## config.mk

```make
export PLATFORM = asap7
export DESIGN_NAME = mem_lsu
export DESIGN_NICKNAME = d
export VERILOG_FILES = /design/src/rtl/lsu_pkg.sv /design/src/rtl/lsu_align.sv /design/src/rtl/mem_lsu.sv
export SDC_FILE = /design/constraint.sdc
export NUM_CORES = 1
export LEC_CHECK = 0
export ABC_AREA = 1
export BUFFER_PORTS_ARGS = -buffer_cell BUFx2_ASAP7_75t_R
export CAP_MARGIN = 20
export CORE_MARGIN = 1
export CORE_UTILIZATION = 60
export CORNER = BC
export DETAILED_ROUTE_END_ITERATION = 16
export GPL_ROUTABILITY_DRIVEN = 0
export PLACE_DENSITY = 0.95
export SYNTH_ARGS = -nofsm -noshare
export SYNTH_HDL_FRONTEND = slang
export SYNTH_HIERARCHICAL = 1
export SYNTH_MINIMUM_KEEP_SIZE = 0
export SYNTH_SLANG_ARGS = --single-unit
```

## constraint.sdc

```tcl
# times in ps, capacitances in fF
create_clock -name clk -period 610 [get_ports clk]
set_input_delay 61 -clock clk [delete_from_list [all_inputs] [get_ports clk]]
set_output_delay 61 -clock clk [all_outputs]
set_load 10 [all_outputs]
```

## src/rtl/lsu_pkg.sv

```systemverilog
// Shared types and constants for the MEM-stage load/store unit.
// Holds the RV32I load/store funct3 codes, the FSM states and the store lane payload.
package lsu_pkg;

  localparam logic [2:0] F3_B  = 3'b000;
  localparam logic [2:0] F3_H  = 3'b001;
  localparam logic [2:0] F3_W  = 3'b010;
  localparam logic [2:0] F3_BU = 3'b100;
  localparam logic [2:0] F3_HU = 3'b101;

  typedef enum logic [1:0] {
    IDLE = 2'd0,
    REQ  = 2'd1,
    WAIT = 2'd2,
    DONE = 2'd3
  } lsu_state_t;

  typedef struct packed {
    logic [3:0]  strb;
    logic [31:0] wdata;
  } lsu_store_t;

endpackage

```

## src/rtl/lsu_align.sv

```systemverilog
// Combinational lane logic: store strobe/data replication and load byte/half extract + extend.
// The store side sees only the size bits; stores with funct3 >= 3 never reach it.
module lsu_align
  import lsu_pkg::*;
(
  input  logic [1:0]  st_size,
  input  logic [1:0]  st_addr_lo,
  input  logic [31:0] st_data,
  output lsu_store_t  st,
  input  logic [2:0]  ld_funct3,
  input  logic [1:0]  ld_addr_lo,
  input  logic [31:0] ld_rdata,
  output logic [31:0] ld_data
);

  logic [7:0]  ld_byte;
  logic [15:0] ld_half;

  // Store lanes: data replicated across the word, strobes select the addressed bytes
  always_comb begin
    st.strb  = 4'hF;
    st.wdata = st_data;
    case (st_size)
      2'b00: begin
        st.strb  = 4'b0001 << st_addr_lo;
        st.wdata = {4{st_data[7:0]}};
      end
      2'b01: begin
        st.strb  = st_addr_lo[1] ? 4'b1100 : 4'b0011;
        st.wdata = {2{st_data[15:0]}};
      end
      default: begin
        st.strb  = 4'hF;
        st.wdata = st_data;
      end
    endcase
  end

  always_comb begin
    ld_byte = ld_rdata[7:0];
    case (ld_addr_lo)
      2'd0:    ld_byte = ld_rdata[7:0];
      2'd1:    ld_byte = ld_rdata[15:8];
      2'd2:    ld_byte = ld_rdata[23:16];
      default: ld_byte = ld_rdata[31:24];
    endcase
    ld_half = ld_addr_lo[1] ? ld_rdata[31:16] : ld_rdata[15:0];
  end

  always_comb begin
    ld_data = 32'h0;
    case (ld_funct3)
      F3_B:    ld_data = {{24{ld_byte[7]}}, ld_byte};
      F3_H:    ld_data = {{16{ld_half[15]}}, ld_half};
      F3_W:    ld_data = ld_rdata;
      F3_BU:   ld_data = {24'h0, ld_byte};
      F3_HU:   ld_data = {16'h0, ld_half};
      default: ld_data = 32'h0;
    endcase
  end

endmodule

```

## src/rtl/mem_lsu.sv

```systemverilog
// MEM-stage load/store unit: converts the EX/MEM memory op into a valid/ready data-memory
// transaction, stalling the pipeline until the response (or a wait timeout) completes it.
module mem_lsu
  import lsu_pkg::*;
#(
  parameter int unsigned ADDR_W     = 32,
  parameter int unsigned WAIT_LIMIT = 255
) (
  input  logic              clk,
  input  logic              rst,
  input  logic              M_valid,
  input  logic              M_mem_read,
  input  logic              M_mem_write,
  input  logic [2:0]        M_funct3,
  input  logic [ADDR_W-1:0] M_alu_out,
  input  logic [31:0]       M_rs2_data,
  output logic              M_stall,
  output logic [31:0]       M_load_data,
  output logic              M_mem_fault,
  output logic              dm_req_valid,
  input  logic              dm_req_ready,
  output logic              dm_req_we,
  output logic [ADDR_W-1:0] dm_req_addr,
  output logic [31:0]       dm_req_wdata,
  output logic [3:0]        dm_req_strb,
  input  logic              dm_rsp_valid,
  input  logic [31:0]       dm_rsp_rdata
);

  localparam int unsigned CNT_W = (WAIT_LIMIT > 1) ? $clog2(WAIT_LIMIT) : 1;

  lsu_state_t  state, state_nxt;
  logic [CNT_W-1:0] wait_cnt;
  logic [2:0]  ld_funct3;
  logic [1:0]  ld_addr_lo;
  logic        timed_out;

  logic        access, illegal, is_half, is_word, lo_nz;
  logic        capture, cnt_clr, cnt_inc, rsp_take, to_take, timeout_hit;
  lsu_store_t  st;
  logic [31:0] ld_value;

  lsu_align u_align (
    .st_size    (M_funct3[1:0]),
    .st_addr_lo (M_alu_out[1:0]),
    .st_data    (M_rs2_data),
    .st         (st),
    .ld_funct3  (ld_funct3),
    .ld_addr_lo (ld_addr_lo),
    .ld_rdata   (dm_rsp_rdata),
    .ld_data    (ld_value)
  );

  // Access classification against the incoming MEM-stage op
  always_comb begin
    access  = M_valid & (M_mem_read | M_mem_write);
    is_half = (M_funct3 == F3_H) | (M_funct3 == F3_HU);
    is_word = (M_funct3 == F3_W);
    lo_nz   = |M_alu_out[1:0];
    illegal = (M_mem_read & M_mem_write)
            | (M_funct3 == 3'd3) | (M_funct3 == 3'd6) | (M_funct3 == 3'd7)
            | (M_mem_write & (M_funct3 >= 3'd3))
            | (is_half & M_alu_out[0])
            | (is_word & lo_nz);
    timeout_hit = (WAIT_LIMIT != 0) && (wait_cnt == CNT_W'(WAIT_LIMIT - 1));
  end

  always_ff @(posedge clk) begin
    if (rst) state <= IDLE;
    else     state <= state_nxt;
  end

  always_comb begin
    state_nxt    = state;
    M_stall      = 1'b0;
    M_mem_fault  = 1'b0;
    dm_req_valid = 1'b0;
    capture      = 1'b0;
    cnt_clr      = 1'b0;
    cnt_inc      = 1'b0;
    rsp_take     = 1'b0;
    to_take      = 1'b0;
    case (state)
      IDLE: begin
        if (access) begin
          if (illegal) begin
            M_mem_fault = 1'b1;
          end else begin
            M_stall   = 1'b1;
            capture   = 1'b1;
            state_nxt = REQ;
          end
        end
      end
      REQ: begin
        M_stall      = 1'b1;
        dm_req_valid = 1'b1;
        if (dm_req_ready) begin
          cnt_clr   = 1'b1;
          state_nxt = WAIT;
        end
      end
      WAIT: begin
        M_stall = 1'b1;
        if (dm_rsp_valid) begin
          rsp_take  = 1'b1;
          state_nxt = DONE;
        end else if (timeout_hit) begin
          to_take   = 1'b1;
          state_nxt = DONE;
        end else begin
          cnt_inc = 1'b1;
        end
      end
      default: begin
        M_mem_fault = timed_out;
        state_nxt   = IDLE;
      end
    endcase
  end

  // Request fields, load context, wait counter and load result
  always_ff @(posedge clk) begin
    if (rst) begin
      dm_req_we    <= 1'b0;
      dm_req_addr  <= '0;
      dm_req_wdata <= 32'h0;
      dm_req_strb  <= 4'h0;
      ld_funct3    <= 3'h0;
      ld_addr_lo   <= 2'h0;
      wait_cnt     <= '0;
      timed_out    <= 1'b0;
      M_load_data  <= 32'h0;
    end else begin
      if (capture) begin
        dm_req_we    <= M_mem_write;
        dm_req_addr  <= {M_alu_out[ADDR_W-1:2], 2'b00};
        dm_req_wdata <= M_mem_write ? st.wdata : 32'h0;
        dm_req_strb  <= M_mem_write ? st.strb : 4'h0;
        ld_funct3    <= M_funct3;
        ld_addr_lo   <= M_alu_out[1:0];
        timed_out    <= 1'b0;
      end
      if (cnt_clr)      wait_cnt <= '0;
      else if (cnt_inc) wait_cnt <= wait_cnt + CNT_W'(1);
      if (rsp_take && !dm_req_we) M_load_data <= ld_value;
      if (to_take) begin
        M_load_data <= 32'h0;
        timed_out   <= 1'b1;
      end
    end
  end

endmodule

```

==> flow_summary.json, run 1 <==
{
  "status": "completed",
  "rsz0062_at_grt": "false",
  "ys_types": 30,
  "antenna_cells": 0,
  "peakVddDrop_mv": 2.39,
  "grtUsageTotal": 0.119,
  "powerDensity_mw_per_mm2": 7270,
  "synth_top_area_cell": "DFFHQNx1",
  "cts_tree": "done",
  "route.vias.total": 8583,
  "max_slew.worst_pin.slew_ps": 207,
  "synth-seq-cells": 115,
  "grt_overflow": 0,
  "start_util": 0.614,
  "worstPathRequired_ps": 549,
  "clock_latency_ps": 62,
  "cts_root_buf": "BUFx4",
  "regArea_um2": 33.5,
  "path_clk_slew_ps": 12,
  "num-nets-final": 1235,
  "timing.final.crit_share": 0.794,
  "drcViolationCount": 0,
  "grt_pass1_vias": 8206,
  "crit_fanout": 42,
  "p_leak_nw": 84.2,
  "yosysSeqAreaShare": 0.307,
  "postSynthAreaPerCell_um2": 0.112,
  "hold_path.class": "input port to register",
  "postCtsSetupBuffers": 0,
  "drive_gt1_frac": 0.321,
  "finalWirelength_um": 2350,
  "areaGrowthSynthToFinish_pct": 16.9,
  "synthTopCellsByCount": "INVx1 (144), NAND2x1 (124), DFFHQNx1 (115)",
  "fmax_ghz": 2.06,
  "cts_buffer_depth": 2,
  "hold_viol": 0,
  "cts-buffers-inserted": 17,
  "die_area_um2": 240,
  "async_reset_ff_frac": 0,
  "die_x_um": 15.5,
  "die-height_um": 15.5,
  "crit_arrival_ps": 424,
  "dp_hpwl_um": 1710,
  "first_pass_iters": 4,
  "maxSlewViolCount": 0,
  "tns_ps": 0,
  "synthMostInstantiatedCell": "INVx1",
  "fillers": 819,
  "core_um2": 178,
  "htree_levels": 4,
  "grt_pass1_wl_um": 3790,
  "synthTopCellsByArea": "DFFHQNx1 (31%), NAND2x1 (9.9%), AOI21x1 (9.6%), OAI21x1 (8.2%), AND2x2 (7.9%)",
  "multi_input_area_um2": 62.6,
  "crit_type": "input port to output pin",
  "num_rows": 49,
  "hold_slack_ps": 11.5,
  "fin_total_pwr_uw": 928,
  "fin_skew_ps": 5.04,
  "yosysTopAreaCellShare": 0.307,
  "netlist_area_um2": 109,
  "yosys_warnings": 33,
  "yosys_most_used_dff": "DFFHQNx1",
  "syn_inst": 974,
  "setup_violations": 0,
  "wire_per_inst_um": 1.90,
  "grt_max_degree": 69,
  "critPathCaptureType": "output pin",
  "max-slew-margin-rel": 0.352,
  "finalCriticalPeriod_ps": 485,
  "numPortBuffers": 207,
  "first_iter_violations": 225,
  "startpoint_type": "input port",
  "ios": 210,
  "hold_buffers": 0,
  "detail-route-antenna-nets": 0,
  "cts-resized-gates": 0,
  "via_per_inst": 6.92,
  "drv_cap": 0,
  "cts.sinks": 115
}
## worst max-delay path, stage by stage
cell	delay [ps]
BUFx2	37
OA21x2	31
AND3x1	18
NAND2x2	67
INVx2	102
OR3x1	43
BUFx2	26
## per-stage QoR
stage,worst slack (ps),util,instances,area [µm²]
floorplan,366,-,975,109
finish,125,0.718,1240,128
CTS,141,0.718,1240,128
global route,117,0.718,1240,128
detailed placement,147,0.681,1208,121
global placement,150,0.680,1207,121
## registers in the layout, summed over array words and instances, names as in the netlist, 2 cells and up
signal / cells
wait_cnt: 8
dm_req_wdata: 32
M_load_data: 32
state: 2
dm_req_addr: 30
ld_funct3: 3
dm_req_strb: 4
ld_addr_lo: 2
## cells in the final DEF (no fill, tap or decap), types with 3 or more instances in the layout
cell	netlist	routed
BUFx2	58	211
BUFx24	0	4
NOR2x1	70	70
NOR2x2	3	3
XOR2x2	3	3
BUFx12	0	3
AOI21x1	90	90
OAI21x1	77	77
AO21x1	55	55
AND4x1	34	34
INVx2	5	6
OA21x2	6	6
INVx1	144	143
NAND3x1	6	6
INVx3	1	3
AND2x2	99	99
DFFHQNx1	115	115
NAND2x1	124	124
AND3x1	45	45
AO221x1	8	8
BUFx10	0	16
NAND2x2	5	5
## per-layer routing
layer | routed length (µm) | share of wire | GRT usage | vias to the layer above
M5 | 105 | 0.045 | 0.0435 | 0
M6 | 0 | 0 | 0 | 0
M3 | 1140 | 0.48 | 0.236 | 657
M1 | - | - | - | 3396
M4 | 333 | 0.14 | 0.0628 | 136
M2 | 776 | 0.33 | 0.243 | 4394
M7 | 0 | 0 | 0 | -
## path summary, 6_finish.rpt
kind	cells past startpoint	slack [ps]	endpoint	start
max	7	125	M_stall	M_mem_write
min	3	12	dm_req_addr[21]	M_alu_out[21]
max reg2reg	5	270	dm_req_wdata[4]	state[1]
min reg2reg	1	41	wait_cnt[1]	wait_cnt[1]
## logic make-up after synthesis
kind of cell / Yosys count / synth area share
xor+xnor: 3 / 0.00441
buf+inv: 225 / 0.119
simple gates: 392 / 0.328
compound gates: 238 / 0.241
flops: 115 / 0.307
other cells: 1 / 0.000400
## where the power goes
part	switching, mW	leakage [nW]	internal, mW
sequential	0.00572	18.9	0.299
clock	0.127	6.16	0.292
combinational	0.127	59.1	0.0766
## layout make-up
cell class / instances / share of cell area
well taps: 98 / 0.0224
tie cells: 2 / 0.000685
clock buffers: 30 / 0.0497
flip-flops and latches: 115 / 0.263
repair buffers: 210 / 0.121
inverters: 150 / 0.0523
multi-input cells: 633 / 0.490
clock inverters: 2 / 0.00114
No activity file was read; power rests on OpenSTA's default activity.
==> run 2, diff against run 1 <==
--- a/config.mk
+++ b/config.mk
@@ -9,11 +9,11 @@
 export BUFFER_PORTS_ARGS = -buffer_cell BUFx2_ASAP7_75t_R
 export CAP_MARGIN = 20
 export CORE_MARGIN = 1
-export CORE_UTILIZATION = 60
+export CORE_UTILIZATION = 50
 export CORNER = BC
 export DETAILED_ROUTE_END_ITERATION = 16
 export GPL_ROUTABILITY_DRIVEN = 0
-export PLACE_DENSITY = 0.95
+export PLACE_DENSITY = 0.85
 export SYNTH_ARGS = -nofsm -noshare
 export SYNTH_HDL_FRONTEND = slang
 export SYNTH_HIERARCHICAL = 1
==> constraint.sdc (replaced) <==
# times in ps, capacitances in fF
create_clock -name clk -period 440 [get_ports clk]
set_input_delay 44 -clock clk [delete_from_list [all_inputs] [get_ports clk]]
set_output_delay 44 -clock clk [all_outputs]
set_load 10 [all_outputs]
==> run 2 against run 1 <==
  * Register-to-register slack worse by 160 ps
  * Sequential share of layout area shrank 0.50 points
  * Clock-buffer cell count down 6
  * Clock skew fell by 1.8 ps
  * Largest cell class unchanged
  * Highest routed layer unchanged
==> flow_summary.json, run 2 (synthesis gave the netlist of run 1 again) <==
{
  "status": "completed",
  "first_pass_iters": 4,
  "r2r_end": "M_load_data[31]",
  "p_leak_nw": 85.6,
  "grt_overflow": 0,
  "detail-route-antenna-nets": 0,
  "design_area_um2": 130,
  "startpoint_type": "register",
  "cts-buffers-inserted": 17,
  "drive_gt1_frac": 0.341,
  "num-nets-final": 1270,
  "fin_total_pwr_mw": 1.24,
  "grt_max_degree": 88,
  "die_area_um2": 282,
  "timing.final.crit_share": 0.741,
  "maxSlewViolCount": 0,
  "setup_violations": 0,
  "num_rows": 54,
  "path_clk_slew_ps": 11,
  "wl_m2_um": 820,
  "crit_type": "register to register",
  "wl_m3_um": 1110,
  "cpMostUsedCell": "OAI21x1",
  "critPathMaxStageDelay_ps": 69,
  "die_x_um": 16.8,
  "mostFrequentLayoutCells": "BUFx2 (239), INVx1 (143), NAND2x1 (124)",
  "cts_root_buf": "BUFx4",
  "r2r_slack_ps": 114,
  "layout_commonest_cell": "BUFx2",
  "finalCriticalPeriod_ps": 326,
  "final_cell_count_no_fill": 1284,
  "drcViolationCount": 0,
  "via_per_inst": 6.61,
  "cp_slowest_cell": "OAI21x1",
  "finalWirelength_um": 2360,
  "r2r_cells": 9,
  "route.vias.total": 8486,
  "drv_cap": 0,
  "antenna_cells": 0,
  "dp_hpwl_um": 1710,
  "core_um2": 215,
  "crit_arrival_ps": 377,
  "fmax_ghz": 3.07,
  "hold_path.class": "input port to register",
  "postCtsSetupBuffers": 0,
  "top_regs": "M_load_data x32, dm_req_wdata x32, dm_req_addr x30",
  "wire_per_inst_um": 1.84,
  "peakVddDrop_mv": 3.21,
  "first_iter_violations": 163,
  "cts.sinks": 115,
  "r2r_start": "ld_addr_lo[1]",
  "htree_levels": 4,
  "ios": 210,
  "grt_pass1_wl_um": 3840,
  "hold_viol": 0,
  "clock_latency_ps": 60,
  "start_util": 0.508,
  "dp_cells": 1222,
  "areaGrowthSynthToFinish_pct": 19.2,
  "worstPathRequired_ps": 491,
  "fillers": 1087,
  "max-slew-margin-rel": 0.378,
  "tns_ps": 0,
  "placed_area_um2": 122,
  "cts_buffer_depth": 2,
  "cts_tree": "done",
  "grtUsageTotal": 0.103,
  "crit_fanout": 25,
  "critPathCaptureType": "register",
  "crit_end": "M_load_data[31]",
  "rsz0062_at_grt": "false",
  "final_util": 0.606,
  "fin_skew_ps": 3.20,
  "m4WireLength_um": 321,
  "grt_pass1_vias": 8213,
  "path_cells": "INVx1 > NAND2x2 > INVx2 > NAND2x1 > OAI21x1 > OAI21x1 > AND4x1 > AO21x1 > AND3x1",
  "max_slew.worst_pin.slew_ps": 199,
  "cp-startpoint": "ld_addr_lo[1]",
  "numPortBuffers": 207,
  "cts-resized-gates": 0,
  "powerDensity_mw_per_mm2": 9530,
  "die-height_um": 16.8
}
run 2: cell types whose count changed in the layout (fill, tap and decap cells not counted):
cell    change
INVx5       +5
BUFx12      -1
BUFx3       +2
BUFx6f      +1
BUFx2      +28
BUFx24      -1
run 2: metal layers:
| metal | up-vias | share of wire | track usage |
|---|---|---|---|
| M1 | 3465 | - | - |
| M4 | 110 | 0.14 | 0.0587 |
| M3 | 524 | 0.47 | 0.200 |
| M6 | 0 | 0 | 0 |
| M7 | - | 0 | 0 |
| M2 | 4387 | 0.35 | 0.211 |
| M5 | 0 | 0.047 | 0.0360 |
run 2: layout make-up:
type,instances,area [µm²],share of cell area
clock inverter,7,0.656,0.00504
multi-input combinational,633,62.6,0.481
tap,108,3.15,0.0242
tie,2,0.0875,0.000672
timing repair buffer,245,18.2,0.140
inverter,150,6.68,0.0513
clock buffer,24,5.22,0.0401
sequential,115,33.5,0.258
run 2: per-stage QoR:
step	hold WS, ps	setup WS, ps
6_report	5.57	114
4_1_cts	0.512	118
5_1_grt	3.66	102
3_5_place_dp	40.9	116
2_1_floorplan	39.2	214
3_3_place_gp	40.0	118
run 2: worst min-delay path by stage:
stage                            start       endpoint  slack, ps  depth (start not counted)
final                     M_alu_out[1]  ld_addr_lo[1]          6                          3
after global placement     wait_cnt[1]    wait_cnt[1]         40                          1
after global routing      M_alu_out[0]  ld_addr_lo[0]          4                          3
after detailed placement   wait_cnt[1]    wait_cnt[1]         41                          1
after CTS                  M_funct3[2]   ld_funct3[2]        0.5                          3
after floorplan            wait_cnt[1]    wait_cnt[1]         39                          1
run 2: power breakdown:
part	internal [mW]	switching, mW	leakage (nW)	total [mW]
Clock	0.344	0.188	5.53	0.532
Combinational	0.110	0.177	61.2	0.287
Sequential	0.414	0.00662	18.9	0.421
run 2: repair_timing:
action | 4_1_cts | 5_1_grt
endpoints found under the hold margin | 30 | 1
endpoints found under the setup margin | 0 | 0
hold buffers | 30 | 1
run 2: critical path: cells and delay by family, from the launching register on:
kind,cells,cell delay [ps]
AOI/OAI and AO/OA,3,104
DFF,1,39
buffers and inverters,2,73
and+or+nand+nor,4,90
==> run 3, diff against run 2 <==
--- a/config.mk
+++ b/config.mk
@@ -9,11 +9,11 @@
 export BUFFER_PORTS_ARGS = -buffer_cell BUFx2_ASAP7_75t_R
 export CAP_MARGIN = 20
 export CORE_MARGIN = 1
-export CORE_UTILIZATION = 50
+export CORE_UTILIZATION = 55
 export CORNER = BC
 export DETAILED_ROUTE_END_ITERATION = 16
 export GPL_ROUTABILITY_DRIVEN = 0
-export PLACE_DENSITY = 0.85
+export PLACE_DENSITY = 0.88
 export SYNTH_ARGS = -nofsm -noshare
 export SYNTH_HDL_FRONTEND = slang
 export SYNTH_HIERARCHICAL = 1
==> constraint.sdc (replaced) <==
# times in ps, capacitances in fF
create_clock -name clk -period 320 [get_ports clk]
set_input_delay 32 -clock clk [delete_from_list [all_inputs] [get_ports clk]]
set_output_delay 32 -clock clk [all_outputs]
set_load 10 [all_outputs]
==> run 3 against run 2 <==
  * Non-clock buffer count up 47
  * Critical path depth down 4
  * Final area up 2.4%
  * Clock power up 33%
  * Wire length up 7.0%
  * Via count up 6.2%
  * Critical endpoint is now M_stall
  * Highest routed layer unchanged
==> flow_summary.json, run 3 (synthesis gave the netlist of run 1 again) <==
{
  "p_comb_frac": 0.240,
  "critPathCaptureType": "output pin",
  "cts_root_buf": "BUFx4",
  "timing.final.crit_share": 0.874,
  "top_regs": "M_load_data x32, dm_req_wdata x32, dm_req_addr x30",
  "cts_tree": "done",
  "first_pass_iters": 4,
  "p_sw_frac": 0.309,
  "cts-resized-gates": 0,
  "layout_commonest_cell": "BUFx2",
  "num-nets-final": 1317,
  "worstPathRequired_ps": 288,
  "drive_gt1_frac": 0.367,
  "antenna_cells": 0,
  "path_depth": 5,
  "switching_power_uw": 522,
  "crit_type": "register to output pin",
  "fmax_ghz": 3.57,
  "worst-path-buf-inv": 2,
  "max_slew.worst_pin.slew_ps": 159,
  "areaGrowthSynthToFinish_pct": 22.0,
  "setup_violations": 0,
  "max-slew-margin-rel": 0.503,
  "htree_levels": 4,
  "peakVddDrop_mv": 4.98,
  "mostFrequentLayoutCells": "BUFx2 (276), INVx1 (143), NAND2x1 (124)",
  "m4WireLength_um": 328,
  "dp_hpwl_um": 1730,
  "r2r_end": "M_load_data[18]",
  "p_int_mw": 1.17,
  "detail-route-antenna-nets": 0,
  "cts.sinks": 115,
  "postCtsSetupBuffers": 0,
  "path_clk_slew_ps": 12,
  "dp_cells": 1225,
  "r2r_slack_ps": 61,
  "hold_viol": 0,
  "r2r_start": "ld_addr_lo[1]",
  "finalWirelength_um": 2520,
  "numPortBuffers": 207,
  "r2r_cells": 10,
  "p_leak_nw": 87.7,
  "first_iter_violations": 178,
  "start_util": 0.565,
  "hold_path.class": "input port to register",
  "drcViolationCount": 0,
  "clock_latency_ps": 61,
  "path_cells": "AND3x1 > NAND2x2 > INVx2 > OR3x1 > BUFx2",
  "via_per_inst": 6.80,
  "startpoint_type": "register",
  "grtUsageTotal": 0.118,
  "maxSlewViolCount": 0,
  "wl_m2_um": 863,
  "grt_max_degree": 81,
  "cts_buffer_depth": 2,
  "grt_pass1_vias": 8433,
  "wl_m3_um": 1220,
  "crit_fanout": 18,
  "route.vias.total": 9016,
  "powerDensity_mw_per_mm2": 12700,
  "die-height_um": 16.1,
  "crit_arrival_ps": 248,
  "grt_overflow": 0,
  "path_delay_family": "simple AND/OR/NAND/NOR gates",
  "finalCriticalPeriod_ps": 280,
  "critPathMaxStageDelay_ps": 57,
  "die_area_um2": 259,
  "ios": 210,
  "cts-buffers-inserted": 17,
  "status": "completed",
  "core_um2": 193,
  "cp-startpoint": "state[1]",
  "cp_slowest_cell": "DFFHQNx1",
  "rsz0062_at_grt": "false",
  "tns_ps": 0,
  "drv_cap": 0,
  "grt_pass1_wl_um": 4010,
  "final_cell_count_no_fill": 1326,
  "num_rows": 51,
  "wire_per_inst_um": 1.90,
  "seqPwrFrac": 0.342,
  "crit_end": "M_stall",
  "pwr-share-clk": 0.418,
  "die_x_um": 16.1,
  "fin_skew_ps": 3.01
}
run 3: cell types whose count changed in the layout (fill, tap and decap cells not counted), sizes merged:
cell,previous run,this run
BUF,269,316
INV,157,158
run 3: area by class of cell:
type | instances | area [µm²]
Clock buffer | 24 | 4.94
Clock inverter | 8 | 0.700
Fill cell | 969 | 60.1
Inverter | 150 | 6.68
Multi-Input combinational cell | 633 | 62.6
Sequential cell | 115 | 33.5
Tap cell | 102 | 2.97
Tie cell | 2 | 0.0875
Timing Repair Buffer | 292 | 21.7
run 3: metrics by stage:
stage	utilization	power [mW]	worst slack [ps]	instance area, µm²	hold WS, ps
floorplan	-	0.912	93.6	109	35.2
global placement	0.634	0.975	67.9	123	40.2
detailed placement	0.634	0.977	62.9	123	40.9
CTS	0.688	1.69	39.2	133	0.118
global route	0.689	1.73	29.1	133	0.536
finish	0.689	1.69	40.2	133	2.32
run 3: how the worst min path moves through the flow:
| stage | endpoint | slack (ps) | startpoint | depth (start not counted) |
|---|---|---|---|---|
| final | dm_req_wdata[3] | 2 | M_rs2_data[3] | 4 |
| after global routing | dm_req_wdata[3] | 0.5 | M_rs2_data[3] | 4 |
| after CTS | dm_req_wdata[2] | 0.1 | M_rs2_data[2] | 4 |
| after detailed placement | wait_cnt[1] | 41 | wait_cnt[1] | 1 |
| after global placement | wait_cnt[1] | 40 | wait_cnt[1] | 1 |
| after floorplan | dm_req_addr[27] | 35 | M_alu_out[27] | 2 |
run 3: power groups by stage:
stage | sequential (mW) | clock [mW] | combinational (mW)
2_1_floorplan | 0.594 | 0 | 0.318
3_3_place_gp | 0.595 | 0 | 0.380
3_5_place_dp | 0.595 | 0 | 0.382
4_1_cts | 0.580 | 0.708 | 0.401
5_1_grt | 0.580 | 0.728 | 0.419
6_report | 0.579 | 0.707 | 0.406
run 3: worst register-to-register path, delay by kind of cell (launching register included):
family / cells / stage delay, ps
AO/OA/AOI/OAI: 3 / 65
buffers and inverters: 3 / 70
flip-flops: 1 / 39
AND/OR/NAND/NOR: 4 / 77
run 3: metal layers:
layer | track usage | up-vias | part of all wire
M1 | - | 3560 | -
M2 | 0.245 | 4668 | 0.34
M3 | 0.235 | 645 | 0.48
M4 | 0.0580 | 143 | 0.13
M5 | 0.0402 | 0 | 0.044
M6 | 0 | 0 | 0
M7 | 0 | - | 0
run 3: what timing repair did:
action	4_1_cts	5_1_grt
endpoints found under the hold margin	36	2
endpoints found under the setup margin	0	0
hold buffers	67	2
